`src/rtl/jtcop_snlatch_pkg.sv`:
```
// Shared definitions for the main-to-sound command latch: FSM encodings and counter sizing.
package jtcop_snlatch_pkg;

  localparam logic [1:0] IDLE  = 2'd0;
  localparam logic [1:0] PULSE = 2'd1;
  localparam logic [1:0] GAP   = 2'd2;

  typedef enum logic [1:0] {
    S_IDLE  = IDLE,
    S_PULSE = PULSE,
    S_GAP   = GAP
  } state_t;

  function automatic int cnt_w(input int len, input int gap);
    return $clog2(((len > gap) ? len : gap) + 1);
  endfunction

endpackage

```
`src/rtl/jtcop_snlatch_fifo.sv`:
```
// Circular command buffer for the sound latch, depth 2**AW. Pointers carry one
// extra wrap bit so full and empty are told apart without a separate counter.
module jtcop_snlatch_fifo #(
  parameter int AW = 2
) (
  input  logic       clk,
  input  logic       rst,
  input  logic       push,
  input  logic       pop,
  input  logic [7:0] din,
  output logic [7:0] head,
  output logic       empty,
  output logic       full,
  output logic       last
);

  logic [7:0]  mem [2**AW];
  logic [AW:0] wp, rp;
  logic [AW:0] used;

  assign used  = wp - rp;
  assign empty = (wp == rp);
  assign full  = (wp[AW] != rp[AW]) && (wp[AW-1:0] == rp[AW-1:0]);
  assign last  = (used == (AW+1)'(1));
  assign head  = mem[rp[AW-1:0]];

  always_ff @(posedge clk or posedge rst) begin
    if (rst) begin
      wp <= '0;
      rp <= '0;
    end else begin
      if (push) wp <= wp + 1'b1;
      if (pop)  rp <= rp + 1'b1;
    end
  end

  // Storage needs no reset: an empty buffer is never shown on the latch.
  always_ff @(posedge clk) begin
    if (push) mem[wp[AW-1:0]] <= din;
  end

endmodule

```
`src/rtl/jtcop_snlatch.sv`:
```
// Main-CPU to sound-CPU command latch with NMI pulse generation.
// Define JTCOP_SNLATCH_FIFO_EN to queue commands instead of a single register.
//
// state | meaning
// IDLE  | waiting for a signalled command
// PULSE | snreq held high for NMI_LEN cycles
// GAP   | snreq held low for NMI_GAP cycles before another pulse
module jtcop_snlatch
  import jtcop_snlatch_pkg::*;
#(
  parameter int NMI_LEN = 16,
  parameter int NMI_GAP = 8,
  parameter int FIFO_AW = 2
) (
  input  logic       clk,
  input  logic       rst,
  input  logic       main_wr,
  input  logic [7:0] main_din,
  input  logic       snd_rd,
  output logic [7:0] latch,
  output logic       snreq,
  output logic       pending,
  output logic       overflow
);

  localparam int CW = cnt_w(NMI_LEN, NMI_GAP);
  localparam logic [CW-1:0] LEN_LD = CW'(NMI_LEN - 1);
  localparam logic [CW-1:0] GAP_LD = CW'(NMI_GAP - 1);

  if (NMI_LEN < 2 || NMI_GAP < 1 || FIFO_AW < 1) begin : g_bad_param
    $error("jtcop_snlatch: NMI_LEN>=2, NMI_GAP>=1, FIFO_AW>=1 required");
  end

  logic main_wr_l, snd_rd_l;
  logic wr_ev, rd_ev;
  logic set_pend;

  always_ff @(posedge clk or posedge rst) begin
    if (rst) begin
      main_wr_l <= 1'b0;
      snd_rd_l  <= 1'b0;
    end else begin
      main_wr_l <= main_wr;
      snd_rd_l  <= snd_rd;
    end
  end

  assign wr_ev = main_wr & ~main_wr_l;
  assign rd_ev = snd_rd_l & ~snd_rd;

`ifdef JTCOP_SNLATCH_FIFO_EN
  logic       empty, full, last;
  logic [7:0] head;
  logic       pop, push_ok, more;

  assign pop     = rd_ev & ~empty;
  assign push_ok = wr_ev & (~full | pop);
  // Entries still queued after a pop each need their own NMI.
  assign more    = pop & (~last | push_ok);

  jtcop_snlatch_fifo #(.AW(FIFO_AW)) u_fifo (
    .clk   (clk),
    .rst   (rst),
    .push  (push_ok),
    .pop   (pop),
    .din   (main_din),
    .head  (head),
    .empty (empty),
    .full  (full),
    .last  (last)
  );

  assign latch    = empty ? 8'd0 : head;
  assign pending  = ~empty;
  assign set_pend = push_ok | more;

  always_ff @(posedge clk or posedge rst) begin
    if (rst)                   overflow <= 1'b0;
    else if (wr_ev & ~push_ok) overflow <= 1'b1;
  end
`else
  assign set_pend = wr_ev;

  always_ff @(posedge clk or posedge rst) begin
    if (rst) begin
      latch    <= 8'd0;
      pending  <= 1'b0;
      overflow <= 1'b0;
    end else begin
      if (wr_ev) begin
        latch   <= main_din;
        pending <= 1'b1;
        if (pending & ~rd_ev) overflow <= 1'b1;
      end else if (rd_ev) begin
        pending <= 1'b0;
      end
    end
  end
`endif

  state_t        state;
  logic [CW-1:0] cnt;
  logic          sig_pend;
  logic          start;

  // A request waiting at the end of the gap starts straight away so the low
  // time between back-to-back pulses is exactly NMI_GAP.
  assign start = sig_pend & ((state == S_IDLE) ||
                             (state == S_GAP && cnt == '0));

  always_ff @(posedge clk or posedge rst) begin
    if (rst) begin
      state <= S_IDLE;
      cnt   <= '0;
      snreq <= 1'b0;
    end else begin
      case (state)
        S_IDLE: begin
          if (start) begin
            state <= S_PULSE;
            cnt   <= LEN_LD;
            snreq <= 1'b1;
          end
        end
        S_PULSE: begin
          if (cnt == '0) begin
            state <= S_GAP;
            cnt   <= GAP_LD;
            snreq <= 1'b0;
          end else begin
            cnt <= cnt - 1'b1;
          end
        end
        S_GAP: begin
          if (cnt == '0) begin
            if (start) begin
              state <= S_PULSE;
              cnt   <= LEN_LD;
              snreq <= 1'b1;
            end else begin
              state <= S_IDLE;
            end
          end else begin
            cnt <= cnt - 1'b1;
          end
        end
        default: begin
          state <= S_IDLE;
          cnt   <= '0;
          snreq <= 1'b0;
        end
      endcase
    end
  end

  // A new command arriving as the FSM starts must survive for its own pulse.
  always_ff @(posedge clk or posedge rst) begin
    if (rst)           sig_pend <= 1'b0;
    else if (set_pend) sig_pend <= 1'b1;
    else if (start)    sig_pend <= 1'b0;
  end

endmodule

```
`config.mk`:
```
export PLATFORM = ihp-sg13g2
export DESIGN_NAME = jtcop_snlatch
export DESIGN_NICKNAME = d
export VERILOG_FILES = /design/src/rtl/jtcop_snlatch_pkg.sv /design/src/rtl/jtcop_snlatch_fifo.sv /design/src/rtl/jtcop_snlatch.sv
export SDC_FILE = /design/constraint.sdc
export NUM_CORES = 1
export LEC_CHECK = 0
export ABC_AREA = 1
export BUFFER_PORTS_ARGS = -buffer_cell sg13g2_buf_2
export CAP_MARGIN = 20
export CORE_MARGIN = 30
export CORE_UTILIZATION = 30
export DETAILED_ROUTE_END_ITERATION = 8
export GPL_ROUTABILITY_DRIVEN = 0
export SLEW_MARGIN = 0
export SYNTH_ARGS = -nofsm -noshare
export SYNTH_HDL_FRONTEND = slang
export SYNTH_SLANG_ARGS = --single-unit
```
`constraint.sdc`:
```
create_clock -name clk -period 1.4 [get_ports clk]
set_input_delay 0.14 -clock clk [delete_from_list [all_inputs] [get_ports clk]]
set_output_delay 0.14 -clock clk [all_outputs]
set_load 0.02 [all_outputs]
```
### After elaboration in Yosys (flattened, before gate mapping)

Index checks and enable logic that the tools add are counted.

| word-level totals | value |
|---|---|
| flip-flop bits (word level) | 21 |
| input bits | 12 |
| word-level logic and storage cells | 48 |
| output and inout port bits | 11 |

| operators by class | value |
|---|---|
| equal/unequal tests | 5 |
| bitwise operators | 7 |
| reduce and logical (&&, ||, !) cells | 9 |
| multiplexer cells | 17 |
| $add $sub $neg | 1 |

Operator list:

| operator | number |
|---|---|
| $mux W5 | 3 |
| $pmux W5 S3 | 1 |
| $mux W1 | 8 |
| $mux W2 | 3 |
| $pmux W2 S3 | 1 |
| $logic_not A5 Y1 | 1 |
| $sub A5 B1 Y5 const B | 1 |
| $and A1 B1 Y1 | 4 |
| $ne A2 B2 Y1 const B | 2 |
| $reduce_and A2 Y1 | 2 |
| $reduce_bool A2 Y1 | 2 |
| $not A1 Y1 | 3 |
| $pmux W1 S3 | 1 |
| $reduce_and A3 Y1 | 1 |
| $eq A2 B1 Y1 const B | 1 |
| $eq A2 B2 Y1 const B | 1 |
| $logic_not A2 Y1 | 1 |
| $ne A2 B1 Y1 const B | 1 |
| $logic_and A1 B1 Y1 | 1 |
| $logic_or A1 B1 Y1 | 1 |

### Logic depth before layout (Yosys ltp)

Gate-level depths: netlist of run 1.

| logic depth | value |
|---|---|
| depth in word-level cells | 7 |
| gate-level depth with buffers | 8 |
| gate-level depth less buffers | 8 |

### Worst setup path after synthesis of run 1

No wires, ideal clock.

| path | value |
|---|---|
| path type | register -> register |
| start point | reg cnt[0] |
| end point | reg cnt[1] |
| setup time | 120 ps |
| data required time | 1,280 ps |
| arrival time | 723 ps |
| stages on the path, launching flop included | 7 |
| buffers on the path | 0 |
| path slack | 557 ps |
| clock period less this slack | 843 ps |
| cells stage by stage | dfrbpq_1 -> nor2_2 -> nand3_1 -> nor3_1 -> nor3_1 -> nor2b_1 -> nand2_1 |

| between the ends | value |
|---|---|
| cells in the longest elaborated chain, start to end | 7 |
| elaborated cells on any way between the ends | 9 |
| those cells by class | add/sub: 1; mux: 4; bitwise: 1; reduce/logical: 3 |

RTL lines:

| element | RTL line | RTL |
|---|---|---|
| start, declared | jtcop_snlatch.sv:102 | `logic [CW-1:0] cnt;` |
| start signal, assigned | jtcop_snlatch.sv:131 | `cnt <= cnt - 1'b1;` |
| start signal, assigned | jtcop_snlatch.sv:144 | `cnt <= cnt - 1'b1;` |
| $logic_not A5 Y1 | jtcop_snlatch.sv:109, jtcop_snlatch.sv:126, jtcop_snlatch.sv:135 |  |
| $logic_and A1 B1 Y1 | jtcop_snlatch.sv:109 | `(state == S_GAP && cnt == '0));` |
| $logic_or A1 B1 Y1 | jtcop_snlatch.sv:108 | `assign start = sig_pend & ((state == S_IDLE) \|\|` |
| $and A1 B1 Y1 | jtcop_snlatch.sv:108 |  |
| $mux W5 | n/a |  |
| $mux W5 | jtcop_snlatch.sv:135 | `if (cnt == '0) begin` |
| $pmux W5 S3 (*) | jtcop_snlatch.sv:117 | `case (state)` |

Every way passes the cells marked *; elsewhere a longest branch is shown, timed or not.
A chain may end at the register's enable or synchronous reset.

### Worst setup path in the final report of run 1

| path | value |
|---|---|
| start point | reg sig_pend |
| end point | reg cnt[1] |

| between the ends | value |
|---|---|
| cells in the longest elaborated chain, start to end | 4 |

RTL lines:

| element | RTL line | RTL |
|---|---|---|
| start, declared | jtcop_snlatch.sv:103 | `logic sig_pend;` |
| start signal, assigned | jtcop_snlatch.sv:158 | `if (rst) sig_pend <= 1'b0;` |
| start signal, assigned | jtcop_snlatch.sv:159 | `else if (set_pend) sig_pend <= 1'b1;` |
| start signal, assigned | jtcop_snlatch.sv:160 | `else if (start) sig_pend <= 1'b0;` |
| $and A1 B1 Y1 (*) | jtcop_snlatch.sv:108 |  |
| $mux W5 (*) | n/a |  |
| $mux W5 | n/a |  |
| $pmux W5 S3 (*) | n/a |  |

Marked as above.

==> results.ini, run 1 <==
[outcome]
status=complete, no violations

[timing]
worst_slew_pin_slew_ns=0.235
fmax_mhz=1020
layout_min_cycle_time_ns=0.981
setup-violations-final=0
rsz0062_at_grt=false
relSlewSlack=0.906
fin_crit_sh=0.701
tns_ns=0
timing.final.hold_violations=0
slew_viol_final=0
drv_fanout=0
fin_skew_ns=0.000921

[finish]
nets=139
stdcell_count=128
area_growth_pct=17.4
antenna_cells=0
layout_common_cells=22 x buf_2, 21 x dfrbpq_1, 16 x inv_1
layout_commonest_cell=buf_2
drive_above_1_share=0.266

[place]
dp_hpwl_um=2550
placedCellCount=120
io_buffers=22

[yosys]
syn_nets=108
ys_warn_count=1
yosysTopAreaCellShare=0.592
synth_area_leaders=dfrbpq_1 59%, mux2_1 8.4%, nand2_1 6.3%
ys_seq_area_frac=0.592
netlist_area_mm2=0.00174
syn_avg_cell_area_um2=18.1
synth_cells=96
synth-seq-cells=21
yosysTopAreaCell=dfrbpq_1
netlist-cell-type-count=20

[detailed_routing]
drt_first_pass_iters=3
post_drt_wl_per_cell_um=23.7
drt-vias-per-instance=5.42
first_iter_violations=13
wl_metal2_um=1480
wl_metal3_um=1520
metal4WireLength_um=30
postRouteAntennaNets=0
drc=0
wl_um=3030
via_count=694

[floorplanning]
num_rows=20
nWellTaps=0
die_h_um=136
start_util=0.303
die_w_um=136
coreArea_mm2=0.00573
die_area_mm2=0.0185
io-pin-count=23

[grt]
grt_pass1_vias=774
grt.metal2_usage=0.0514
grt_antenna_before_repair=0
grt_pass1_wl_um=4710
gr-total-overflow=0
track_usage=0.0240
grt_max_degree=9
top_usage_layer=Metal2
grt_use_metal3=0.0451
use_metal4=0

[setup_path]
critPathArrivalTime_ns=1.05
worst-setup-path-type=reg -> reg
timing.critical_path.cells=inv_1, nor2_2, nand4_1, nand3_1, nand2_1, nand2_1
cp.required_ns=1.47
cpPeakStageDelay_ns=0.25
r2r_slack_ns=0.42
crit_path_start_kind=flip-flop
slowest_stage=nand4_1
cp_common_cell=nand2_1
endpoint_kind=flip-flop
cp_max_fo=5

[clocking]
cts_sinks=21
ctsHoldBuffers=0
cts_inserted_buffers=5
cts_setup_buffers=0
cts_tree=built
clk_path_buf_depth=2
h-tree-depth=2
root_buffer=buf_4
clk_latency_ns=0.18
cts.clk_slew.worst_paths_ns=0.04
cts_repair_resize_count=0

[pwr]
ir_drop_v=0.00641
p_total_mw=1.95
power.leakage_nw=240
p_per_area_mw_per_mm2=954

[min_path]
hold_class=in -> reg

[run]
drv_cap=0

-- cell type report --
| cell class | instances | area [µm²] |
|---|---|---|
| clock buffer | 5 | 72.6 |
| clock inverter | 3 | 16.3 |
| fill | 378 | 3690 |
| inverter | 14 | 78.0 |
| multi-input combinational | 60 | 624 |
| sequential | 21 | 1030 |
| timing repair buffer | 25 | 221 |
-- report_power, final --
part | internal (mW) | switching [mW] | total, mW
logic | 0.242 | 0.335 | 0.577
clock network | 0.138 | 0.127 | 0.265
registers | 1.02 | 0.0870 | 1.11
-- worst max-delay path, delay by kind of cell (launching register included) --
family        cells  cell delay (ns)
flops             1             0.20
simple gates      5             0.59
buf+inv           1             0.07
-- synthesized netlist by cell type --
| master | instances |
|---|---|
| buf_1 | 1 |
| nand2_1 | 15 |
| nand2b_1 | 1 |
| dfrbpq_1 | 21 |
| o21ai_1 | 3 |
| nand3_1 | 7 |
| nand4_1 | 1 |
| nor2_1 | 4 |
| nor2b_1 | 4 |
| nor2_2 | 3 |
| nor3_1 | 4 |
| mux2_1 | 8 |
| a21oi_1 | 2 |
| nand2_2 | 2 |
| xnor2_1 | 3 |
| xor2_1 | 1 |
| nor3_2 | 1 |
| inv_2 | 1 |
| inv_1 | 13 |
| a22oi_1 | 1 |
-- metal layers --
metal	share of wire	vias to the layer above
Metal5	0	-
Metal3	0.50	6
Metal2	0.49	298
Metal1	-	390
Metal4	0.0099	0
-- through the flow --
| step | instance area, µm² | hold WS, ns | util | setup slack [ns] |
|---|---|---|---|---|
| 6_report | 2040 | 0.0460 | 0.356 | 0.419 |
| 5_1_grt | 2040 | 0.0299 | 0.356 | 0.323 |
| 4_1_cts | 2040 | 0.0383 | 0.356 | 0.417 |
| 3_5_place_dp | 1950 | 0.240 | 0.341 | 0.437 |
| 3_3_place_gp | 1950 | 0.239 | 0.341 | 0.485 |
| 2_1_floorplan | 1740 | 0.172 | - | 0.557 |
-- final timing paths --
path                                 startpoint                   end  depth (start not counted)
setup / recovery           sig_pend$_DFFE_PP0P_      cnt[1]$_DFF_PP0_                          6
hold / removal                           snd_rd    snd_rd_l$_DFF_PP0_                          1
setup reg to reg           sig_pend$_DFFE_PP0P_      cnt[1]$_DFF_PP0_                          6
hold reg to reg            overflow$_DFFE_PP0P_  overflow$_DFFE_PP0P_                          2
max in group asynchronous                   rst  overflow$_DFFE_PP0P_                          3
min in group asynchronous                   rst  latch[4]$_DFFE_PP0P_                          2
-- kinds of logic after synthesis --
family	after synthesis	share of synthesized area
flip-flops	21	0.592
XOR/XNOR	4	0.0334
buffers and inverters	15	0.0491
AND/OR/NAND/NOR	42	0.210
multiplexers	8	0.0835
AO/OA/AOI/OAI	6	0.0323
-- state kept, by name, indices dropped and copies added (netlist names) --
signal,count
snreq,1
pending,1
sig_pend,1
latch,8
main_wr_l,1
overflow,1
cnt,5
snd_rd_l,1
state,2
Power figures use the tool's default switching activity.
==> inputs of run 2 (changes only) <==
- clock period: 1.4 -> 0.9 ns (I/O delays scaled with it)
==> results.ini, run 2 (synthesized netlist as in run 1, its figures left out) <==
[outcome]
status=complete, but fails checks
violations=setup timing

[place]
place_ws_ns=-0.0496
placedCellCount=129
io_buffers=22
dp_hpwl_um=2680

[grt]
use_metal4=0
gr-total-overflow=0
grt_antenna_before_repair=0
track_usage=0.0272
grt_pass1_vias=841
grt_use_metal3=0.0503
grt_pass1_wl_um=5350
top_usage_layer=Metal2
grt_max_degree=9
grt.metal2_usage=0.0593

[detailed_routing]
wl_metal2_um=1760
via_count=802
post_drt_wl_per_cell_um=23.8
metal4WireLength_um=60
first_iter_violations=24
wl_um=3480
wl_metal3_um=1660
postRouteAntennaNets=0
drc=0
drt_first_pass_iters=4
drt-vias-per-instance=5.49

[pwr]
ir_drop_v=0.00988
power.leakage_nw=229
p_per_area_mw_per_mm2=1470

[timing]
relSlewSlack=0.921
fmax_mhz=1040
worst_slew_pin_slew_ns=0.198
timing.final.hold_violations=0
fin_crit_sh=1.07
setup_slack_ns=-0.0589
slew_viol_final=0
setup-violations-final=3
layout_min_cycle_time_ns=0.959
rsz0062_at_grt=true
drv_fanout=0
hold-worst-slack_ns=0.0887
fin_skew_ns=0.000617

[clocking]
cts_inserted_buffers=5
cts.clk_slew.worst_paths_ns=0.04
cts_tree=built
clk_latency_ns=0.19
h-tree-depth=2
clk_path_buf_depth=2
root_buffer=buf_4
cts_sinks=21

[floorplanning]
coreArea_mm2=0.00573
die_w_um=136
nWellTaps=0
die_h_um=136
num_rows=20
start_util=0.303
io-pin-count=23
die_area_mm2=0.0185

[setup_path]
worst-setup-path-type=reg -> reg
cpPeakStageDelay_ns=0.20
endpoint_kind=flip-flop
cp.required_ns=0.97
crit_path_start_kind=flip-flop
timing.critical_path.cells=nor2_2, nand3_1, buf_1, nor3_2, nor3_1, nor2b_2, nand2_1
slowest_stage=dfrbpq_2
cp_max_fo=3
critPathArrivalTime_ns=1.03

[finish]
top_register=latch
antenna_cells=0
stdcell_count=146
area_growth_pct=28.7
num-fill-cells=373
largest_reg_flops=8
nets=157
layout_commonest_cell=buf_2
layout_common_cells=24 x buf_2, 18 x dfrbpq_1, 16 x inv_1, 16 x buf_1, 13 x nand2_1
drive_above_1_share=0.308
reg_top3=latch: 8 flops, cnt: 5 flops, state: 2 flops

[run]
drv_cap=0

[min_path]
hold_class=in -> reg

run 2: changes by cell type in the layout (fill, tap and decap cells not counted), sizes merged:
cell / delta
buf: +16
dlygate4sd3: +2
run 2: repair_timing:
| action | 4_1_cts | 5_1_grt |
|---|---|---|
| pin swaps | 0 | 2 |
| setup buffers | 4 | 3 |
| endpoints found under the setup margin | 3 | 9 |
| gates resized for setup | 4 | 4 |
| hold endpoints to repair | 2 | 0 |
| hold buffers | 2 | 0 |
run 2: cell type report:
class	instances	area, µm²	area share
Clock buffer	5	72.6	0.0324
Clock inverter	3	16.3	0.00730
Inverter	14	78.0	0.0349
Multi-Input combinational cell	60	646	0.289
Sequential cell	21	1030	0.462
Timing Repair Buffer	43	390	0.174
run 2: path summary, 6_finish.rpt:
kind,slack [ns],endpoint,depth (start not counted),from
min reg2reg,0.30,snreq$_DFFE_PP0P_,2,snreq$_DFFE_PP0P_
min,0.09,latch[3]$_DFFE_PP0P_,2,main_din[3]
max,-0.06,cnt[2]$_DFF_PP0_,7,cnt[0]$_DFF_PP0_
min in group asynchronous,0.27,latch[4]$_DFFE_PP0P_,2,rst
max in group asynchronous,0.43,sig_pend$_DFFE_PP0P_,3,rst
max reg2reg,-0.06,cnt[2]$_DFF_PP0_,7,cnt[0]$_DFF_PP0_
run 2: per-stage QoR:
stage / utilization / total power [mW] / setup TNS (ns) / instance area (µm²)
final: 0.390 / 3.28 / -0.112 / 2240
after detailed placement: 0.355 / 2.73 / -0.0965 / 2040
after floorplan: - / 2.38 / 0 / 1740
after CTS: 0.384 / 3.22 / -0.00832 / 2200
after global placement: 0.355 / 2.68 / 0 / 2040
after global routing: 0.390 / 3.48 / -0.416 / 2240
run 2: where the power goes:
part / total (mW) / switching [mW] / internal [mW]
registers: 1.72 / 0.121 / 1.60
logic: 1.14 / 0.639 / 0.506
clock network: 0.416 / 0.201 / 0.214
total: 3.28 / 0.960 / 2.32
run 2: layer usage:
layer   part of all wire  up-vias
Metal5                 0        -
Metal4             0.017        0
Metal2              0.51      361
Metal1                 -      423
Metal3              0.48       18
run 2: worst max-delay path: cells and delay by family, from the launching register on:
kind	cells	cell delay, ns
buf+inv	1	0.11
flops	1	0.20
simple gates	6	0.54
==> inputs of run 3 (changes only) <==
- CORE_AREA: not set -> 30 30 93 96
- CORE_MARGIN: 30 -> not set
- CORE_UTILIZATION: 30 -> not set
- DIE_AREA: not set -> 0 0 123 126
- PLACE_DENSITY: not set -> 0.71
==> results.ini, run 3 (synthesized netlist as in run 1, its figures left out) <==
[finish]
layout_common_cells=29 x buf_2, 18 x dfrbpq_1, 16 x buf_1
area_growth_pct=26.2
layout_commonest_cell=buf_2
nets=156
reg_top3=latch: 8 flops, cnt: 5 flops, state: 2 flops
antenna_cells=0
fin_util=0.547
stdcell_count=145
top_register=latch
drive_above_1_share=0.317
largest_reg_flops=8

[grt]
grt_antenna_before_repair=0
top_usage_layer=Metal2
gr-total-overflow=0
grt_use_metal3=0.0491
grt_pass1_wl_um=4940
grt_max_degree=9
use_metal4=0.00149
track_usage=0.0297
grt.metal2_usage=0.0711
grt_pass1_vias=778

[pwr]
seq_power_share=0.547
power.share.switching=0.294
p_total_mw=3.13
power.leakage_nw=122
p_per_area_mw_per_mm2=1430
ir_drop_v=0.0142
power_frac_comb=0.350
p_int_mw=2.21
power_frac_clock=0.103
p_sw_uw=920

[floorplanning]
io-pin-count=23
nWellTaps=0
start_util=0.433
coreArea_mm2=0.00401
num_rows=17
die_h_um=126
die_area_mm2=0.0155
die_w_um=123

[detailed_routing]
wl_um=3200
drt-vias-per-instance=5.18
first_iter_violations=71
drt_first_pass_iters=4
post_drt_wl_per_cell_um=22.1
drc=0
via_count=751
postRouteAntennaNets=0

[timing]
tns_ns=-0.180
relSlewSlack=0.915
fmax_mhz=1050
drv_fanout=0
setup_slack_ns=-0.0489
timing.final.hold_violations=0
layout_min_cycle_time_ns=0.949
rsz0062_at_grt=true
fin_skew_ns=0.00531
worst_slew_pin_slew_ns=0.213
fin_crit_sh=1.05
setup-violations-final=5
slew_viol_final=0

[place]
placedCellCount=127
io_buffers=22
dp_hpwl_um=2530

[setup_path]
endpoint_kind=flip-flop
critPathArrivalTime_ns=1.04
cp_max_fo=3
crit_path_start_kind=flip-flop
cp.required_ns=0.99
worst-setup-path-type=reg -> reg

[clocking]
clk_path_buf_depth=2
cts_sinks=21
cts_tree=built
root_buffer=buf_2
cts_inserted_buffers=5
h-tree-depth=2
clk_latency_ns=0.20
cts.clk_slew.worst_paths_ns=0.07

[min_path]
hold_class=in -> reg

[outcome]
violations=setup timing
status=complete, but fails checks

[run]
drv_cap=0

run 3: path summary, 6_finish.rpt:
check | startpoint | to | slack [ns] | depth (start not counted)
max in group asynchronous | rst | pending$_DFFE_PP0P_ | 0.49 | 3
min in group asynchronous | rst | latch[0]$_DFFE_PP0P_ | 0.13 | 2
worst max register to register | cnt[0]$_DFF_PP0_ | cnt[1]$_DFF_PP0_ | -0.05 | 6
worst min register to register | overflow$_DFFE_PP0P_ | overflow$_DFFE_PP0P_ | 0.29 | 2
worst min-delay path | main_din[3] | latch[3]$_DFFE_PP0P_ | 0.08 | 2
worst max-delay path | cnt[0]$_DFF_PP0_ | cnt[1]$_DFF_PP0_ | -0.05 | 6
run 3: routing by layer:
metal	share of wire	wire (µm)
Metal4	0.022	69
Metal2	0.52	1680
Metal5	0	0
Metal3	0.46	1460
run 3: metrics by stage:
stage	hold slack [ns]	setup WS, ns	area [µm²]
finish	0.0783	-0.0489	2190
global route	0.0547	-0.128	2190
CTS	0.0677	-0.00935	2160
detailed placement	0.189	-0.0398	2010
global placement	0.190	0.0169	2010
floorplan	0.122	0.0568	1740
run 3: power groups by stage:
stage / Sequential [mW] / Combinational (mW) / Clock, mW
2_1_floorplan: 1.75 / 0.626 / 0
3_3_place_gp: 1.71 / 0.924 / 0
3_5_place_dp: 1.72 / 0.950 / 0
4_1_cts: 1.71 / 1.03 / 0.335
5_1_grt: 1.73 / 1.23 / 0.367
6_report: 1.71 / 1.10 / 0.322
run 3: worst max-delay path, stage by stage (launching register included):
cell      delay, ns
dfrbpq_2       0.21
nor2_2         0.06
nand3_1        0.14
nor2_2         0.12
nand3_1        0.16
nor2b_2        0.12
nand2_1        0.03
run 3: timing repair:
item	in CTS	in global routing
pin swaps	1	4
gates resized for setup	3	7
endpoints found under the setup margin	4	8
hold buffers	2	0
setup buffers	7	3
hold endpoints to repair	2	0
run 3: layout make-up:
type / count / area, µm²
clock buffers: 5 / 45.4
clock inverters: 3 / 16.3
fillers: 237 / 1820
inverters: 14 / 79.8
multi-input cells: 60 / 651
flip-flops and latches: 21 / 1030
repair buffers: 42 / 367
